[src/rtl/mem_ctrl_pkg.sv]
// Shared encodings for the RAM arbiter: access sizes, grant ids, FSM states.
// Pure definitions; no timing or flow-control behaviour of its own.
package mem_ctrl_pkg;

    localparam logic [1:0] SIZE_BYTE = 2'd0;
    localparam logic [1:0] SIZE_HALF = 2'd1;
    localparam logic [1:0] SIZE_WORD = 2'd2;
    localparam logic [1:0] SIZE_BAD  = 2'd3;

    localparam logic PORT_D = 1'b0;
    localparam logic PORT_I = 1'b1;

    typedef enum logic [2:0] {
        ST_IDLE,
        ST_SETUP,
        ST_STROBE,
        ST_DONE,
        ST_REJECT
    } state_t;

    function automatic logic [2:0] size_bytes(input logic [1:0] size);
        case (size)
            SIZE_BYTE: size_bytes = 3'd1;
            SIZE_HALF: size_bytes = 3'd2;
            default:   size_bytes = 3'd4;
        endcase
    endfunction

endpackage

[src/rtl/mem_access_check.sv]
// Combinational legality check of one RAM access: size code, natural alignment, in-range.
// Zero latency; no flow control.
module mem_access_check
    import mem_ctrl_pkg::*;
#(
    parameter int DATA_WIDTH = 32,
    parameter int MEM_BYTES  = 512
) (
    input  logic [DATA_WIDTH-1:0] addr,
    input  logic [1:0]            size,
    output logic                  ok
);

    logic [DATA_WIDTH:0] last_byte;
    logic                aligned;

    always_comb begin
        // One extra bit so an access near the top of the address space cannot wrap into range.
        last_byte = {1'b0, addr} + {{(DATA_WIDTH-2){1'b0}}, size_bytes(size)}
                    - (DATA_WIDTH+1)'(1);
        case (size)
            SIZE_BYTE: aligned = 1'b1;
            SIZE_HALF: aligned = ~addr[0];
            SIZE_WORD: aligned = (addr[1:0] == 2'b00);
            default:   aligned = 1'b0;
        endcase
        ok = aligned && (last_byte < (DATA_WIDTH+1)'(MEM_BYTES));
    end

endmodule

[src/rtl/mem_arbiter_ctrl.sv]
// Round-robin shares one RAM between fetch (I) and load/store (D); ack 2+STROBE_CYCLES cycles after grant, reject ack after 2.
// Requesters hold req and fields until their one-cycle ack; a new grant is only taken in IDLE.
module mem_arbiter_ctrl
    import mem_ctrl_pkg::*;
#(
    parameter int DATA_WIDTH    = 32,
    parameter int MEM_BYTES     = 512,
    parameter int STROBE_CYCLES = 1,
    parameter int FIRST_GRANT   = 0
) (
    input  logic                  clk,
    input  logic                  resetN,
    input  logic                  iReq,
    input  logic [DATA_WIDTH-1:0] iAddr,
    output logic                  iAck,
    output logic                  iErr,
    output logic [DATA_WIDTH-1:0] iRdata,
    input  logic                  dReq,
    input  logic                  dWe,
    input  logic [1:0]            dSize,
    input  logic                  dSigned,
    input  logic [DATA_WIDTH-1:0] dAddr,
    input  logic [DATA_WIDTH-1:0] dWdata,
    output logic                  dAck,
    output logic                  dErr,
    output logic [DATA_WIDTH-1:0] dRdata,
    output logic                  memWrite,
    output logic                  memRead,
    output logic [1:0]            sizeSignal,
    output logic [DATA_WIDTH-1:0] address,
    output logic [DATA_WIDTH-1:0] writeData,
    input  logic [DATA_WIDTH-1:0] readData,
    output logic                  busy
);

    localparam logic [3:0] STROBE_LAST = 4'(STROBE_CYCLES);

    state_t                state;
    logic                  last_grant;
    logic                  gnt;
    logic                  we_q;
    logic                  signed_q;
    logic [1:0]            size_q;
    logic [DATA_WIDTH-1:0] addr_q;
    logic [DATA_WIDTH-1:0] wdata_q;
    logic [3:0]            cnt;

    logic                  ok;
    logic                  pick_i;
    logic                  bus_on;
    logic [DATA_WIDTH-1:0] load_data;

    mem_access_check #(
        .DATA_WIDTH (DATA_WIDTH),
        .MEM_BYTES  (MEM_BYTES)
    ) u_check (
        .addr (addr_q),
        .size (size_q),
        .ok   (ok)
    );

    // On a tie, the port that did not win last time goes next.
    always_comb begin
        pick_i = iReq;
        if (iReq && dReq) begin
            pick_i = (last_grant == PORT_D);
        end
    end

    always_comb begin
        load_data = readData;
        case (size_q)
            SIZE_BYTE: load_data = signed_q ? {{(DATA_WIDTH-8){readData[7]}}, readData[7:0]}
                                            : {{(DATA_WIDTH-8){1'b0}}, readData[7:0]};
            SIZE_HALF: load_data = signed_q ? {{(DATA_WIDTH-16){readData[15]}}, readData[15:0]}
                                            : {{(DATA_WIDTH-16){1'b0}}, readData[15:0]};
            default:   load_data = readData;
        endcase
    end

    // Rejected accesses never put their address on the RAM bus.
    assign bus_on     = ((state == ST_SETUP) && ok) || (state == ST_STROBE) || (state == ST_DONE);
    assign address    = bus_on ? addr_q  : '0;
    assign writeData  = bus_on ? wdata_q : '0;
    assign sizeSignal = bus_on ? size_q  : 2'b00;
    assign busy       = (state != ST_IDLE);

    always_ff @(posedge clk) begin
        if (!resetN) begin
            state      <= ST_IDLE;
            last_grant <= (FIRST_GRANT != 0) ? PORT_D : PORT_I;
            gnt        <= PORT_D;
            we_q       <= 1'b0;
            signed_q   <= 1'b0;
            size_q     <= SIZE_BYTE;
            addr_q     <= '0;
            wdata_q    <= '0;
            cnt        <= 4'd0;
            memRead    <= 1'b0;
            memWrite   <= 1'b0;
            iAck       <= 1'b0;
            iErr       <= 1'b0;
            iRdata     <= '0;
            dAck       <= 1'b0;
            dErr       <= 1'b0;
            dRdata     <= '0;
        end else begin
            case (state)
                ST_IDLE: begin
                    if (iReq || dReq) begin
                        gnt        <= pick_i ? PORT_I : PORT_D;
                        last_grant <= pick_i ? PORT_I : PORT_D;
                        addr_q     <= pick_i ? iAddr : dAddr;
                        size_q     <= pick_i ? SIZE_WORD : dSize;
                        we_q       <= !pick_i && dWe;
                        signed_q   <= !pick_i && dSigned;
                        wdata_q    <= pick_i ? '0 : dWdata;
                        state      <= ST_SETUP;
                    end
                end
                ST_SETUP: begin
                    if (ok) begin
                        state    <= ST_STROBE;
                        memRead  <= !we_q;
                        memWrite <= we_q;
                        cnt      <= 4'd1;
                    end else begin
                        state <= ST_REJECT;
                        iAck  <= (gnt == PORT_I);
                        iErr  <= (gnt == PORT_I);
                        dAck  <= (gnt == PORT_D);
                        dErr  <= (gnt == PORT_D);
                    end
                end
                ST_STROBE: begin
                    if (cnt == STROBE_LAST) begin
                        state    <= ST_DONE;
                        memRead  <= 1'b0;
                        memWrite <= 1'b0;
                        cnt      <= 4'd0;
                        iAck     <= (gnt == PORT_I);
                        dAck     <= (gnt == PORT_D);
                        if (gnt == PORT_I) begin
                            iRdata <= load_data;
                        end else begin
                            dRdata <= we_q ? '0 : load_data;
                        end
                    end else begin
                        cnt <= cnt + 4'd1;
                    end
                end
                ST_DONE, ST_REJECT: begin
                    state  <= ST_IDLE;
                    iAck   <= 1'b0;
                    iErr   <= 1'b0;
                    iRdata <= '0;
                    dAck   <= 1'b0;
                    dErr   <= 1'b0;
                    dRdata <= '0;
                end
                default: state <= ST_IDLE;
            endcase
        end
    end

endmodule

[config.mk]
export PLATFORM = asap7
export DESIGN_NAME = mem_arbiter_ctrl
export DESIGN_NICKNAME = d
export VERILOG_FILES = /design/src/rtl/mem_ctrl_pkg.sv /design/src/rtl/mem_access_check.sv /design/src/rtl/mem_arbiter_ctrl.sv
export SDC_FILE = /design/constraint.sdc
export NUM_CORES = 1
export LEC_CHECK = 0
export BUFFER_PORTS_ARGS = -buffer_cell BUFx2_ASAP7_75t_R
export CAP_MARGIN = 20
export CORE_MARGIN = 1
export CORE_UTILIZATION = 35
export CORNER = BC
export CTS_BUF_LIST = BUFx16f_ASAP7_75t_R
export DETAILED_ROUTE_END_ITERATION = 10
export GPL_TIMING_DRIVEN = 0
export HOLD_SLACK_MARGIN = 3.0
export SYNTH_ARGS = -nofsm -noshare
export SYNTH_HDL_FRONTEND = slang
export SYNTH_SLANG_ARGS = --single-unit
[constraint.sdc]
# times in ps, capacitances in fF
create_clock -name clk -period 940 [get_ports clk]
set_input_delay 141 -clock clk [delete_from_list [all_inputs] [get_ports clk]]
set_output_delay 141 -clock clk [all_outputs]
set_load 1 [all_outputs]
[asap7_excerpts/config.mk]
# Some lines of asap7/config.mk
# The design's config.mk overrides what is set with ?=.
export DONT_USE_CELLS          = *x1p*_ASAP7* *xp*_ASAP7*
export DONT_USE_CELLS          += SDF* ICG*
export IO_PLACER_H             ?= M4
export IO_PLACER_V             ?= M5
export MIN_ROUTING_LAYER       ?= M2
export MIN_CLK_ROUTING_LAYER   ?= M4
export MAX_ROUTING_LAYER       ?= M7
[asap7_excerpts/tech.lef]
# Some lines of asap7/lef/asap7_tech_1x_201209.lef
LAYER M2
  TYPE ROUTING ;
  DIRECTION HORIZONTAL ;
  WIDTH 0.018 ;
  PITCH 0.045 0.036 ;
END M2
LAYER M3
  TYPE ROUTING ;
  DIRECTION VERTICAL ;
  PITCH 0.036 ;
  WIDTH 0.018 ;
END M3
LAYER M4
  TYPE ROUTING ;
  DIRECTION HORIZONTAL ;
  PITCH 0.048 ;
  WIDTH 0.024 ;
END M4
LAYER M5
  TYPE ROUTING ;
  DIRECTION VERTICAL ;
  PITCH 0.048 ;
  WIDTH 0.024 ;
END M5
LAYER M6
  TYPE ROUTING ;
  DIRECTION HORIZONTAL ;
  PITCH 0.064 ;
  WIDTH 0.032 ;
END M6
LAYER M7
  TYPE ROUTING ;
  DIRECTION VERTICAL ;
  PITCH 0.064 ;
  WIDTH 0.032 ;
  TYPE ROUTING ;
  DIRECTION VERTICAL ;
END M7
# Some lines of asap7/lef/asap7sc7p5t_28_R_1x_220121a.lef
SITE asap7sc7p5t
  CLASS CORE ;
  SIZE 0.054 BY 0.270 ;
END asap7sc7p5t
[asap7_excerpts/setRC.tcl]
# Some lines of asap7/setRC.tcl
# kohm/um and fF/um, for estimates until the routed wires are extracted.
set_layer_rc -layer M2 -resistance 4.62311E-02 -capacitance 1.84542E-01
set_layer_rc -layer M3 -resistance 3.63251E-02 -capacitance 1.53955E-01
set_layer_rc -layer M4 -resistance 2.03083E-02 -capacitance 1.89434E-01
set_layer_rc -layer M5 -resistance 1.93005E-02 -capacitance 1.71593E-01
set_layer_rc -layer M6 -resistance 1.18619E-02 -capacitance 1.76146E-01
set_layer_rc -layer M7 -resistance 1.25311E-02 -capacitance 1.47030E-01
set_wire_rc -signal -resistance 3.23151E-02 -capacitance 1.73323E-01
set_wire_rc -clock -resistance 5.13971E-02 -capacitance 1.44549E-01
[asap7_excerpts/cells.lib]
/* An excerpt, not the whole library; the values are those that the flow read. It holds, for a
   selection of cell families, the type with the most total area after synthesis of the first run.
   It also covers part of the worst setup path after layout of the first run. Delay tables are given
   for some arcs of that path. Further tables are examples, with their first few index points only.
   All files have the units and conditions of the first. Other cells, attributes and tables are
   omitted. */
/* asap7/lib/NLDM/asap7sc7p5t_SIMPLE_RVT_FF_nldm_211120.lib.gz */
library (asap7sc7p5t_SIMPLE_RVT_FF_nldm_250407) {
  delay_model : table_lookup;
  capacitive_load_unit (1,ff);
  leakage_power_unit : "1pW";
  time_unit : "1ps";
  voltage_unit : "1V";
  input_threshold_pct_fall : 50;
  input_threshold_pct_rise : 50;
  nom_temperature : 0;
  nom_voltage : 0.77;
  output_threshold_pct_fall : 50;
  output_threshold_pct_rise : 50;
  slew_lower_threshold_pct_fall : 10;
  slew_lower_threshold_pct_rise : 10;
  slew_upper_threshold_pct_fall : 90;
  slew_upper_threshold_pct_rise : 90;
  operating_conditions (FF_0.77_0) {
    process : 1;
    temperature : 0;
    voltage : 0.77;
  }
  lu_table_template (delay_template_7x7) {
    variable_1 : input_net_transition;
    variable_2 : total_output_net_capacitance;
  }
  power_lut_template (power_template_7x7) {
    variable_1 : input_transition_time;
    variable_2 : total_output_net_capacitance;
  }
  cell (AND2x2_ASAP7_75t_R) {
    area : 0.08748;
    cell_leakage_power : 91.3895;
    leakage_power () {
      value : 91.3895;
    }
    pin (Y) {
      direction : output;
      function : "(A * B)";
      internal_power () {
        related_pin : "B";
        rise_power (power_template_7x7) {
          index_1 ("5, 10");
          index_2 ("1.44, 2.88, 5.76");
          values ( \
            "0.577474, 0.596758, 0.615319", \
            "0.568742, 0.585598, 0.606037" \
          );
        }
      }
    }
    pin (A) {
      direction : input;
      capacitance : 0.565527;
    }
    pin (B) {
      direction : input;
      capacitance : 0.577011;
    }
  }
  cell (NAND2x1_ASAP7_75t_R) {
    area : 0.08748;
    pin (Y) {
      direction : output;
      function : "(!A) + (!B)";
      timing () {
        related_pin : "B";
        timing_sense : negative_unate;
        timing_type : combinational;
        cell_fall (delay_template_7x7) {
          index_1 ("5, 10, 20, 40, 80, 160, 320");
          index_2 ("0.72, 1.44, 2.88, 5.76, 11.52, 23.04, 46.08");
          values ( \
            "5.07962, 6.60964, 9.56679, 15.401, 26.994, 50.1675, 96.4414", \
            "6.2146, 8.04685, 11.0664, 16.9149, 28.5445, 51.6913, 98.0291", \
            "7.52647, 9.95867, 13.8238, 19.9753, 31.6101, 54.7895, 101.113", \
            "9.01385, 12.2779, 17.3905, 25.3686, 37.7962, 60.9974, 107.375", \
            "10.4924, 14.7092, 21.5665, 32.2384, 48.427, 73.4517, 119.847", \
            "11.2839, 16.9624, 26.0131, 40.2937, 61.8858, 94.5008, 144.766", \
            "10.0819, 17.6799, 29.8127, 48.5209, 77.6413, 121.129, 186.739" \
          );
        }
      }
    }
    pin (A) {
      direction : input;
      capacitance : 1.07898;
    }
    pin (B) {
      direction : input;
      capacitance : 1.08055;
    }
  }
  cell (NOR2x1_ASAP7_75t_R) {
    area : 0.08748;
    cell_leakage_power : 45.8729;
    leakage_power () {
      value : 45.8729;
    }
    pin (Y) {
      direction : output;
      function : "(!A * !B)";
    }
    pin (A) {
      direction : input;
      capacitance : 1.08944;
    }
    pin (B) {
      direction : input;
      capacitance : 1.10419;
    }
  }
  cell (OR5x1_ASAP7_75t_R) {
    area : 0.11664;
    pin (Y) {
      direction : output;
      function : "(A) + (B) + (C) + (D) + (E)";
      timing () {
        related_pin : "D";
        timing_sense : positive_unate;
        timing_type : combinational;
        cell_fall (delay_template_7x7) {
          index_1 ("5, 10, 20, 40, 80, 160, 320");
          index_2 ("0.72, 1.44, 2.88, 5.76, 11.52, 23.04, 46.08");
          values ( \
            "31.0154, 34.1902, 39.3472, 47.8413, 62.5728, 89.858, 143.277", \
            "31.9488, 35.1254, 40.2692, 48.7728, 63.4906, 90.7866, 144.206", \
            "33.6021, 36.7786, 41.9195, 50.4247, 65.15, 92.4509, 145.871", \
            "36.3921, 39.5975, 44.7668, 53.2798, 68.0244, 95.3381, 148.739", \
            "40.2084, 43.5131, 48.8743, 57.6098, 72.5667, 99.9795, 153.383", \
            "46.3699, 49.8347, 55.3851, 64.3203, 79.5006, 107.21, 160.851", \
            "57.3596, 61.1592, 67.1435, 76.5934, 92.1576, 120.086, 173.673" \
          );
        }
      }
    }
    pin (A) {
      direction : input;
      capacitance : 0.56734;
    }
    pin (B) {
      direction : input;
      capacitance : 0.522478;
    }
    pin (C) {
      direction : input;
      capacitance : 0.520474;
    }
    pin (D) {
      direction : input;
      capacitance : 0.52088;
    }
    pin (E) {
      direction : input;
      capacitance : 0.561649;
    }
  }
  cell (XNOR2x2_ASAP7_75t_R) {
    area : 0.16038;
    pin (Y) {
      direction : output;
      function : "(A * B) + (!A * !B)";
      timing () {
        related_pin : "A";
        timing_sense : non_unate;
        timing_type : combinational;
        cell_rise (delay_template_7x7) {
          index_1 ("5, 10, 20, 40, 80, 160, 320");
          index_2 ("1.44, 2.88, 5.76, 11.52, 23.04, 46.08, 92.16");
          values ( \
            "20.7353, 23.0027, 27.0735, 34.8093, 50.057, 80.4482, 141.163", \
            "21.8907, 24.1635, 28.2302, 35.9698, 51.2082, 81.6053, 142.325", \
            "23.9129, 26.1828, 30.26, 37.9975, 53.2424, 83.6396, 144.36", \
            "26.8231, 29.0927, 33.1683, 40.911, 56.1569, 86.5518, 147.274", \
            "31.0096, 33.2846, 37.3655, 45.1078, 60.3724, 90.7595, 151.457", \
            "37.1066, 39.3993, 43.4907, 51.2607, 66.5124, 96.9251, 157.647", \
            "45.9423, 48.2674, 52.3752, 60.1464, 75.4276, 105.762, 166.506" \
          );
        }
      }
    }
    pin (A) {
      direction : input;
      capacitance : 1.08224;
    }
    pin (B) {
      direction : input;
      capacitance : 1.01434;
    }
  }
}
/* asap7/lib/NLDM/asap7sc7p5t_SEQ_RVT_FF_nldm_220123.lib */
library (asap7sc7p5t_SEQ_RVT_FF_nldm_220123) {
  power_lut_template (passive_power_template_7x1) {
    variable_1 : input_transition_time;
  }
  cell (DFFHQNx1_ASAP7_75t_R) {
    area : 0.2916;
    leakage_power () {
      value : 150.698;
    }
    pin (QN) {
      direction : output;
      function : "IQN";
    }
    pin (CLK) {
      direction : input;
      capacitance : 0.52201;
      internal_power () {
        when : "(!D * !QN)";
        fall_power (passive_power_template_7x1) {
          index_1 ("5, 10");
          values ( \
            "0.729938, 0.724046" \
          );
        }
      }
    }
    pin (D) {
      direction : input;
      capacitance : 0.62135;
    }
    ff (IQN,IQNN) {
      clocked_on : "CLK";
      next_state : "!D";
    }
  }
}
# [After elaboration in Yosys (flattened, before gate mapping)]
# Index checks and enable logic that the tools add are counted.
[word_totals] regBits=147 inputBits=136 out_inout_bits=137 wordCells=104
[op_classes] n_addsub=3 order_cmp=1 n_eq_ne=13 n_mux=40 n_bitwise=3 reduce_logical=27
[ops] operator="2-to-1 mux 32 bit" count=11
[ops] operator="one-hot mux 32 bit (2 select lines)" count=3
[ops] operator="adder 32 x 3 -> 33 bit" count=1
[ops] operator="less-than comparator 33 x 10 -> 1 bit, second input constant" count=1
[ops] operator="subtractor 33 x 1 -> 33 bit, second input constant" count=1
[ops] operator="AND reduction 3 bit" count=4
[ops] operator="!= test 2 bit, second input constant" count=5
[ops] operator="2-to-1 mux 1 bit" count=9
[ops] operator="2-to-1 mux 3 bit" count=3
[ops] operator="one-hot mux 1 bit (3 select lines)" count=3
[ops] operator="one-hot mux 3 bit (3 select lines)" count=1
[ops] operator="2-to-1 mux 4 bit" count=2
[ops] operator="one-hot mux 1 bit (2 select lines)" count=4
[ops] operator="one-hot mux 4 bit (2 select lines)" count=1
[ops] operator="AND reduction 2 bit" count=4
[ops] operator="== test 3 x 2 -> 1 bit, second input constant" count=2
[ops] operator="one-hot mux 3 bit (2 select lines)" count=1
[ops] operator="nonzero test 2 bit" count=3
[ops] operator="nonzero test 3 bit" count=2
[ops] operator="logical AND 1 bit" count=5
[ops] operator="adder 4 x 1 -> 4 bit, second input constant" count=1
[ops] operator="== test 4 x 1 -> 1 bit, second input constant" count=1
[ops] operator="logical NOT 2 bit" count=2
[ops] operator="2-to-1 mux 2 bit" count=2
[ops] operator="other kinds (10)" count=15

# [Logic depth before layout (Yosys ltp)]
# Gate-level depths: netlist of the first run.
[logic_depth] word_depth=10 ltp_mapped=14 mapped_depth_nobuf=10

# [Modules after synthesis]
# From an unflattened synthesis of the first run, not the netlist that was laid out.
[unflattened] cells_unflattened=1132 hier_area_um2=133.509
[by_module_without_submodules] mod="mem_arbiter_ctrl" n_inst=1 cells_each=885 area_per_inst_um2=106.696 seq_area_each_um2=42.865
[by_module_without_submodules] mod="mem_access_check" n_inst=1 cells_each=247 area_per_inst_um2=26.813 seq_area_each_um2=0.000

# [Worst setup path after synthesis of the first run]
# Ideal clock, no wire load.
[synth_path] path_type="register to output" startpoint="reg addr_q[8]" endpoint="out address[23]" t_arrival_ps=325.4 t_required_ps=799.0 slack_ps=473.6 stages_incl_launch_ff=13 path_buffers=3 path_cell_list="DFFHQNx1 BUFx2 OR5x1 AO221x1 OA211x2 XNOR2x2 AND5x1 AND5x2 NAND2x1 OA21x2 BUFx12f BUFx12f NOR2x2"
[synth_between] elab_chain_cells=8
[synth_rtl] element="start, declared" line_no="mem_arbiter_ctrl.sv:44" text="logic [DATA_WIDTH-1:0] addr_q;"
[synth_rtl] element="start signal, assigned" line_no="mem_arbiter_ctrl.sv:113" text="addr_q <= pick_i ? iAddr : dAddr;"
[synth_rtl] element="adder 32 x 3 -> 33 bit" line_no="mem_access_check.sv:19" text="last_byte = {1'b0, addr} + {{(DATA_WIDTH-2){1'b0}}, size_bytes(size)}"
[synth_rtl] element="subtractor 33 x 1 -> 33 bit" line_no="mem_access_check.sv:20" text="- (DATA_WIDTH+1)'(1);"
[synth_rtl] element="less-than comparator 33 x 10 -> 1 bit" line_no="mem_access_check.sv:27" text="ok = aligned && (last_byte < (DATA_WIDTH+1)'(MEM_BYTES));"
[synth_rtl] element="logical AND 1 bit" line_no="mem_access_check.sv:27"
[synth_rtl] element="logical AND 1 bit" line_no="mem_arbiter_ctrl.sv:82" text="assign bus_on = ((state == ST_SETUP) && ok) || (state == ST_STROBE) || (state == ST_DONE);"
[synth_rtl] element="logical OR 1 bit (2 in a row)" line_no="mem_arbiter_ctrl.sv:82"
[synth_rtl] element="2-to-1 mux 32 bit" line_no="mem_arbiter_ctrl.sv:83" text="assign address = bus_on ? addr_q : '0;"
[synth_rtl] element="end, declared" line_no="mem_arbiter_ctrl.sv:30" text="output logic [DATA_WIDTH-1:0] address,"
# Every way passes these cells.

# [Worst setup path after layout of the first run]
[layout_path] startpoint="reg addr_q[8]" endpoint="out writeData[27]"
[layout_between] elab_chain_cells=8
[layout_rtl] element="adder 32 x 3 -> 33 bit" line_no="mem_access_check.sv:19"
[layout_rtl] element="subtractor 33 x 1 -> 33 bit" line_no="mem_access_check.sv:20"
[layout_rtl] element="less-than comparator 33 x 10 -> 1 bit" line_no="mem_access_check.sv:27"
[layout_rtl] element="logical AND 1 bit" line_no="mem_access_check.sv:27"
[layout_rtl] element="logical AND 1 bit" line_no="mem_arbiter_ctrl.sv:82"
[layout_rtl] element="logical OR 1 bit (2 in a row)" line_no="mem_arbiter_ctrl.sv:82"
[layout_rtl] element="2-to-1 mux 32 bit" line_no="mem_arbiter_ctrl.sv:84" text="assign writeData = bus_on ? wdata_q : '0;"
[layout_rtl] element="end, declared" line_no="mem_arbiter_ctrl.sv:31" text="output logic [DATA_WIDTH-1:0] writeData,"
# Every way passes these cells.

# [The excerpt's cells in the synthesized netlist of the first run]
[synth_cell_usage] cell="DFFHQNx1" count=147 area_um2=42.865
[synth_cell_usage] cell="AND2x2" count=123 area_um2=10.760
[synth_cell_usage] cell="NOR2x1" count=109 area_um2=9.535
[synth_cell_usage] cell="NAND2x1" count=61 area_um2=5.336
[synth_cell_usage] cell="XNOR2x2" count=20 area_um2=3.208
[synth_cell_usage] cell="OR5x1" count=11 area_um2=1.283
[synth_cell_usage] cell="other types (35)" count=792 area_um2=77.711
[synth_cell_usage] cell="all cells" count=1263 area_um2=150.699

# [Worst setup path after layout of the first run, arc by arc]
# Loads are pin plus wire capacitance. Wire resistance can move a delay away from a plain table lookup.
[layout_launch] path_type="register to output" launch_clk_at_ps=47.2
[layout_path_arcs] cell="DFFHQNx1" arc="CLK -> QN" edges="rise -> fall" input_wire_delay_ps=0.0 input_slew_ps=9.2 fanout=6 load_cap_fF=4.74 arc_delay_ps=48.3 t_out_ps=95.5
[layout_path_arcs] cell="BUFx2" arc="A -> Y" edges="fall -> fall" input_wire_delay_ps=0.2 input_slew_ps=35.5 fanout=10 load_cap_fF=9.20 arc_delay_ps=31.9 t_out_ps=127.6
[layout_path_arcs] cell="OR5x1" arc="D -> Y" edges="fall -> fall" input_wire_delay_ps=0.8 input_slew_ps=27.7 fanout=2 load_cap_fF=1.20 arc_delay_ps=36.8 t_out_ps=165.2
[layout_path_arcs] cell="AO221x1" arc="B1 -> Y" edges="fall -> fall" input_wire_delay_ps=0.1 input_slew_ps=14.0 fanout=6 load_cap_fF=5.99 arc_delay_ps=35.1 t_out_ps=200.3
[layout_path_arcs] cell="OA211x2" arc="A1 -> Y" edges="fall -> fall" input_wire_delay_ps=1.9 input_slew_ps=36.5 fanout=2 load_cap_fF=2.65 arc_delay_ps=31.2 t_out_ps=233.4
[layout_path_arcs] cell="XNOR2x2" arc="A -> Y" edges="fall -> rise" input_wire_delay_ps=0.3 input_slew_ps=14.5 fanout=2 load_cap_fF=1.79 arc_delay_ps=23.3 t_out_ps=257.0
[layout_path_arcs] cell="AND5x1" arc="E -> Y" edges="rise -> rise" input_wire_delay_ps=0.2 input_slew_ps=10.0 fanout=1 load_cap_fF=1.29 arc_delay_ps=31.5 t_out_ps=288.7
[layout_path_arcs] cell="AND5x2" arc="C -> Y" edges="rise -> rise" input_wire_delay_ps=0.2 input_slew_ps=15.3 fanout=3 load_cap_fF=2.68 arc_delay_ps=31.4 t_out_ps=320.3
[layout_path_arcs] cell="NAND2x1" arc="B -> Y" edges="rise -> fall" input_wire_delay_ps=0.3 input_slew_ps=15.6 fanout=2 load_cap_fF=1.52 arc_delay_ps=9.3 t_out_ps=329.8
[layout_path_arcs] cell="OA21x2" arc="A2 -> Y" edges="fall -> fall" input_wire_delay_ps=0.2 input_slew_ps=12.0 fanout=3 load_cap_fF=6.37 arc_delay_ps=25.7 t_out_ps=355.7
[layout_path_arcs] cell="BUFx12f" arc="A -> Y" edges="fall -> fall" input_wire_delay_ps=0.9 input_slew_ps=21.6 fanout=10 load_cap_fF=20.35 arc_delay_ps=19.6 t_out_ps=376.2
[layout_path_arcs] cell="BUFx12f" arc="A -> Y" edges="fall -> fall" input_wire_delay_ps=4.4 input_slew_ps=20.5 fanout=10 load_cap_fF=23.52 arc_delay_ps=19.5 t_out_ps=400.0
[layout_path_arcs] cell="NOR2x2" arc="B -> Y" edges="fall -> rise" input_wire_delay_ps=5.6 input_slew_ps=23.8 fanout=1 load_cap_fF=0.84 arc_delay_ps=8.5 t_out_ps=414.1
[layout_path_arcs] cell="BUFx2" arc="A -> Y" edges="rise -> rise" input_wire_delay_ps=0.1 input_slew_ps=10.9 fanout=1 load_cap_fF=1.23 arc_delay_ps=14.2 t_out_ps=428.4
[layout_capture] t_arrival_ps=428.5 t_required_ps=799.0 slack_ps=370.5

==> results.md, run 1 <==
* R2R setup slack at 588 ps
* Static leakage at 122 nW
* Area added between synthesis and finish at 20.7%
* CP endpoint: writeData[27]
* WP depth at 13
* Vias per cell at 7.33
* Max FO, Critical Path at 10
* Most common cell after layout, fill and taps aside: BUFx2
* Max Slew Vio Count at 0
* Setup violators final at 0
* Netlist cell types at between 40 and 50
* Ratio of cells with drive above 1 in the final layout at 0.503
* Area post-placement at 175 um^2
* Initial core utilization at 0.355
* Number of iterations in the first detailed-routing pass at 4
* CTS tree: done
* Largest net degree at the start of global routing at 17
* Clock Tree Root: BUFx16f
* CP Cell Sequence: BUFx2, OR5x1, AO221x1, OA211x2, XNOR2x2, AND5x1, AND5x2, NAND2x1, OA21x2, BUFx12f, BUFx12f, NOR2x2, BUFx2
* Req. time, crit path at 799 ps
* Worst path bufs/invs at 4
* Post-Syn Nets at 1399
* Via count at 12600
* R2R depth at 11
* Max Cap Violations at 0
* CTS buffer count at 17
* HP Start: cnt[0]
* Fin area at 182 um^2
* PnR Total Power at 0.000899 W
* Core Box Area at ~420 um^2
* Hold Violations, Final at 0
* Tightest Pin Transition at 87.1 ps
* Mapped Cells at 1263
* Setup Skew at 5.62 ps
* Detail Route Antenna Nets at 0
* Yosys warnings at 1
* Critical setup path kind: reg2out
* # port buffers at 271
* Clock share of power at 0.321
* RePlAce Congestion at 0.590
* Sinks on Clock Net at approximately 150
* Fillers at 2227
* Nature of the critical path startpoint: flip-flop
* CP max-delay cell: DFFHQNx1
* Std cell rows at 76
* NetSw at around 0.00030 W
* RSZ-0062 raised after global routing: false
* Final period utilization at 0.606
* IO Count at 273
* Latest clock arrival within the worst-skew pair at slightly below 50 ps
* DRC viols at 0
* Hold Crit Depth at 1
* Placed cell count at 1686
* Net count, final at roughly 1700
* GRT Overall Usage at 0.100
* PD cells at 4950 nW/um^2
* Die H at approximately 23 um
* Part of the power in registers at 0.311
* Ant diodes at 0
* Syn Area/Cell at around 0.12 um^2
* Crit end category: primary output
* Chip Width at 22.8 um
* Logic pwr share at 0.368
* Vias in the first global route at roughly 11000
* Clock period minus worst slack at 569 ps
* Worst Hold Class: reg2reg
* Max Fclk at 1760 MHz
* Final HPWL from detailed placement at 3.51 mm
* Commonest non-fill, non-tap cells in the layout: 353 x BUFx2, 147 x DFFHQNx1, 123 x AND2x2
* RR Endpoint: cnt[3]
* Max incr delay on CP at 48 ps
* Cts-stage hold buffer count at 0
* Beginning of the critical path: addr_q[8]
* Post-CTS Setup Bufs at 0
* Internal power at 0.000600 W
* Normalized max-slew margin at 0.728
* Die Area at 518 um^2
* Peak VDD IR at 2.35 mV
* Worst path top cell family by delay: simple AND/OR/NAND/NOR gates
* Synth Register Bits at between 100 and 150
* H-tree levels at 4
* # resized after CTS at 0
* WP data arrival at ~430 ps
* Mapped cell area at 151 um^2
* Routed WL at 4.41 mm
* RR Startpoint: addr_q[8]
* WL/cell at 2.57 um
* Setup TNS at 0 ps
* Clk slew on worst S/H paths at 11 ps
* Seq/Total Area, Yosys at 0.284
* Sw frac at 0.333
* Final instance count without filler cells at 1718
* First-pass GRT wire length at 6.39 mm
* CTS max path bufs at 2
* Initial DRC Count at 239
* Remaining global-route overflow at 0
* Outcome: finished, final reports clean
## layer usage
layer	GRT usage	wire length, um	vias to the layer above
M1	-	-	4882
M2	0.243	1850	6779
M3	0.190	1960	797
M4	0.0332	457	141
M5	0.0226	145	0
M6	0	0	0
M7	0	0	-
## how the worst min path moves through the flow
stage / end
2_1_floorplan: cnt[0]
3_3_place_gp: cnt[0]
3_5_place_dp: cnt[0]
4_1_cts: cnt[0]
5_1_grt: cnt[0]
6_report: cnt[0]
## synth_stat cells (all sizes together)
cell | n | area, um^2
INV | 112 | 4.90
AO221 | 4 | 0.583
AOI211 | 7 | 1.22
OAI21 | 24 | 2.80
AOI21 | 24 | 2.80
AO22 | 3 | 0.394
NOR2 | 149 | 15.4
OR3 | 39 | 3.41
AO21 | 97 | 8.49
OR5 | 11 | 1.28
AND4 | 27 | 2.77
OR2 | 20 | 1.75
DFFHQN | 147 | 42.9
NAND2 | 61 | 5.34
OR4 | 11 | 1.12
NOR3 | 8 | 1.28
OA22 | 7 | 1.02
AO32 | 5 | 0.583
XNOR2 | 20 | 3.21
AND3 | 72 | 6.30
AOI22 | 1 | 0.146
AO211 | 1 | 0.233
OA33 | 1 | 0.146
BUF | 108 | 9.42
OA31 | 5 | 1.09
AOI221 | 1 | 0.204
AND5 | 15 | 2.45
NAND3 | 4 | 0.642
OA222 | 3 | 0.525
AND2 | 123 | 10.8
AO31 | 1 | 0.233
XOR2 | 15 | 2.41
OA21 | 70 | 7.14
OA211 | 67 | 7.81
## cell type report
class / instances / area (um^2) / area share
Multi-Input combinational cell: 896 / 93.5 / 0.514
Sequential cell: 147 / 42.9 / 0.236
Timing Repair Buffer: 271 / 19.8 / 0.109
Buffer: 108 / 9.42 / 0.0518
Clock buffer: 17 / 5.45 / 0.0300
Inverter: 112 / 4.90 / 0.0269
Tap cell: 152 / 4.43 / 0.0244
Clock inverter: 15 / 1.53 / 0.00842
## flip-flops by register name (all words and copies together) (netlist names), 2 cells and up
signal,cells
addr_q,32
dRdata,32
iRdata,32
wdata_q,32
cnt,4
state,3
size_q,2
## power by group through the flow
stage                     Sequential, W  Clock (W)  Combinational (W)
after floorplan                0.000285          0           0.000275
after global placement         0.000286          0           0.000328
after detailed placement       0.000286          0           0.000329
after CTS                      0.000280   0.000292           0.000330
after global routing           0.000281   0.000299           0.000343
final                          0.000280   0.000289           0.000331
## kinds of logic (layout without fill, tap and decap cells)
logic type | Yosys count | count (layout) | share of synthesized area
simple gates | 540 | 540 | 0.348
compound gates | 321 | 321 | 0.235
buf+inv | 220 | 523 | 0.0950
flops | 147 | 147 | 0.284
xor+xnor | 35 | 35 | 0.0372
## stage by stage
step	util	hold slack, ps	setup WS (ps)
6_report	0.429	45.5	371
5_1_grt	0.429	47.2	356
4_1_cts	0.429	45.7	369
3_5_place_dp	0.412	45.3	426
3_3_place_gp	0.412	45.4	427
2_1_floorplan	-	43.0	474
(Power assumes the default switching activity.)
==> run 2, diff against run 1 <==
- ABC_AREA: unset -> 1
- clock period: 940 -> 530 ps (I/O delays scaled with it)
==> run 2 against run 1 <==
Sequential power increased by 77%. First-iteration DRC count fell by 25%. Flip-flop and latch count stayed put. Cell count up 1.9%. Core utilization rose by 0.35 points. Clock skew fell by 0.51 ps. Worst setup slack got worse by 340 ps. Non-clock buffer count fell by 17. Design area is 1.8% lower. Total power is 100% higher. Combinational power rose by 130%. Sequential share of layout area up 0.43 points. Largest power group unchanged. Highest routed layer unchanged.
==> results.md, run 2 <==
* Clock Tree Root: BUFx16f
* CTS tree: done
* Net count, final at 1724
* Compound-cell area share of the yosys netlist at 0.346
* Most frequent cells after synthesis: 237 x INVx1, 160 x AO21x1, 147 x DFFHQNx1
* Yosys warnings at 1
* Setup Skew at roughly 5 ps
* Worst Hold Class: reg2reg
* Post-synth top area share at 0.293
* R2R depth at 17
* Hold Crit Depth at 2
* Netlist cell types at 37
* Detail Route Antenna Nets at 0
* Logic pwr share at 0.419
* Pre-CTS setup slack at 86.2 ps
* GRT Overall Usage at 0.0994
* Commonest non-fill, non-tap cells in the layout: 354 x BUFx2, 238 x INVx1, 160 x AO21x1
* Max Fclk at 2010 MHz
* WL/cell at between 2 and 2.5 um
* # port buffers at 271
* Top FF cell, synth: DFFHQNx1
* Clock period minus worst slack at between 400 and 500 ps
* Crit end category: primary output
* Number of iterations in the first detailed-routing pass at 4
* Synth area leaders: DFFHQNx1 29%, AO21x1 9.6%, OA21x2 8.6%
* Setup violators final at 0
* Post-synth ARST share at 0
* Clk slew on worst S/H paths at 10 ps
* Die Area at 505 um^2
* Peak VDD IR at about 5.7 mV
* Part of the power in registers at 0.269
* IO Count at 273
* Static leakage at 118 nW
* Adder-Cell Fraction of Synth Area at 0.000895
* Initial DRC Count at 180
* Final HPWL from detailed placement at approximately 3.5 mm
* Die H at 22.5 um
* Most common cell after layout, fill and taps aside: BUFx2
* Cell taking the most area after synthesis: DFFHQNx1
* Seq/Total Area, Yosys at 0.293
* WP data arrival at ~420 ps
* Final WS setup at between 30 and 40 ps
* Core Box Area at roughly 410 um^2
* Internal power at ~0.0012 W
* Post-Syn Nets at between 1000 and 1500
* Vias per cell at between 6 and 7
* PD cells at around 10000 nW/um^2
* Req. time, crit path at 451 ps
* Mapped Cells at 1298
* Post-synthesis xor/xnor area fraction at 0.0616
* RePlAce Congestion at 0.611
* Sw frac at 0.350
* Area added between synthesis and finish at 21.9%
* Final period utilization at 0.939
* Post-CTS Setup Bufs at 0
* Via count at 12000
* Max Slew Vio Count at 0
* Vias in the first global route at between 10000 and 15000
* Latest clock arrival within the worst-skew pair at 48 ps
* Normalized max-slew margin at 0.753
* Critical setup path kind: reg2out
* Max Cap Violations at 0
* Nature of the critical path startpoint: flip-flop
* Largest family of logic cells by synthesized area: compound AO/OA/AOI/OAI gates
* Synth Register Bits at 147
* Cts-stage hold buffer count at 0
* Mapped cell area at 147 um^2
* Clock share of power at 0.312
* Max FO, Critical Path at 10
* Ant diodes at 0
* Largest net degree at the start of global routing at 17
* CTS buffer count at 17
* Routed WL at 4.18 mm
* Remaining global-route overflow at 0
* Initial core utilization at 0.355
* Sinks on Clock Net at 147
* Outcome: finished, final reports clean
* Ratio of cells with drive above 1 in the final layout at 0.483
* # resized after CTS at 0
* Post-synthesis simple-gate area fraction at 0.176
* H-tree levels at 4
* Hold Violations, Final at 0
* NetSw at 0.000644 W
* Most common cell in the netlist: INVx1
* Std cell rows at 75
* RSZ-0062 raised after global routing: false
* Setup TNS at 0 ps
* Tightest Pin Transition at 79.2 ps
* Syn Area/Cell at 0.113 um^2
* First-pass GRT wire length at 6.23 mm
* DRC viols at 0
* CTS max path bufs at 2
* Chip Width at 22.5 um
-- run 2: cell count changes after synthesis, sizes merged, moves of 25 or more --
cell / change
INV: +130
OR3: -38
NOR2: -83
AND3: -62
OA21: +53
XOR2: +31
AOI21: +34
AO21: +63
AND4: -25
-- run 2: cell families after synthesis --
kind of cell,count (synthesis)
fa+ha+maj,1
buf+inv,333
compound gates,488
xor+xnor,56
flops,147
simple gates,273
-- run 2: worst paths after layout --
check	start	end	slack (ps)
setup / recovery	addr_q[2]	address[9]	33
hold / removal	we_q	memRead	44
setup reg to reg	addr_q[2]	memRead	176
hold reg to reg	we_q	memRead	44
-- run 2: routing by layer --
metal / track usage / vias to the layer above / wire length [um]
M7: 0 / - / 0
M3: 0.196 / 631 / 1960
M5: 0.0335 / 0 / 215
M4: 0.0419 / 221 / 396
M1: - / 4795 / -
M2: 0.214 / 6377 / 1610
M6: 0 / 0 / 0
-- run 2: area by class of cell --
cell class                      instances  area (um^2)
Buffer                                 91         7.33
Clock buffer                           20         6.42
Clock inverter                         12         1.50
Fill cell                            2220          235
Inverter                              242         10.7
Multi-Input combinational cell        818         85.6
Sequential cell                       147         42.9
Tap cell                              150         4.37
Timing Repair Buffer                  271         19.8
-- run 2: stage by stage --
step / instances / utilization / cell area, um^2 / total power [W] / hold slack, ps
2_1_floorplan: 1298 / - / 147 / 0.00117 / 43.6
3_3_place_gp: 1719 / 0.413 / 171 / 0.00127 / 43.6
3_5_place_dp: 1719 / 0.413 / 171 / 0.00128 / 43.7
4_1_cts: 1751 / 0.432 / 179 / 0.00184 / 44.1
5_1_grt: 1751 / 0.432 / 179 / 0.00190 / 44.9
6_report: 1751 / 0.432 / 179 / 0.00184 / 44.0
-- run 2: power by group through the flow --
| stage | registers [W] | clock network [W] | logic [W] |
|---|---|---|---|
| final | 0.000495 | 0.000573 | 0.000771 |
| after floorplan | 0.000505 | 0 | 0.000665 |
| after CTS | 0.000495 | 0.000577 | 0.000772 |
| after global routing | 0.000496 | 0.000593 | 0.000806 |
| after global placement | 0.000506 | 0 | 0.000768 |
| after detailed placement | 0.000506 | 0 | 0.000771 |
-- run 2: worst max-delay path: stages, from the launching register on --
cell	delay, ps
DFFHQNx1	59
XNOR2x1	33
AOI21x1	23
NAND2x1	16
AOI21x1	12
AOI21x1	17
OAI21x1	20
AOI21x1	16
XOR2x1	22
INVx1	9
NAND2x1	10
NOR2x1	11
NAND2x2	15
NOR2x2	11
AND2x4	21
BUFx2	27
OA21x2	23
BUFx2	15
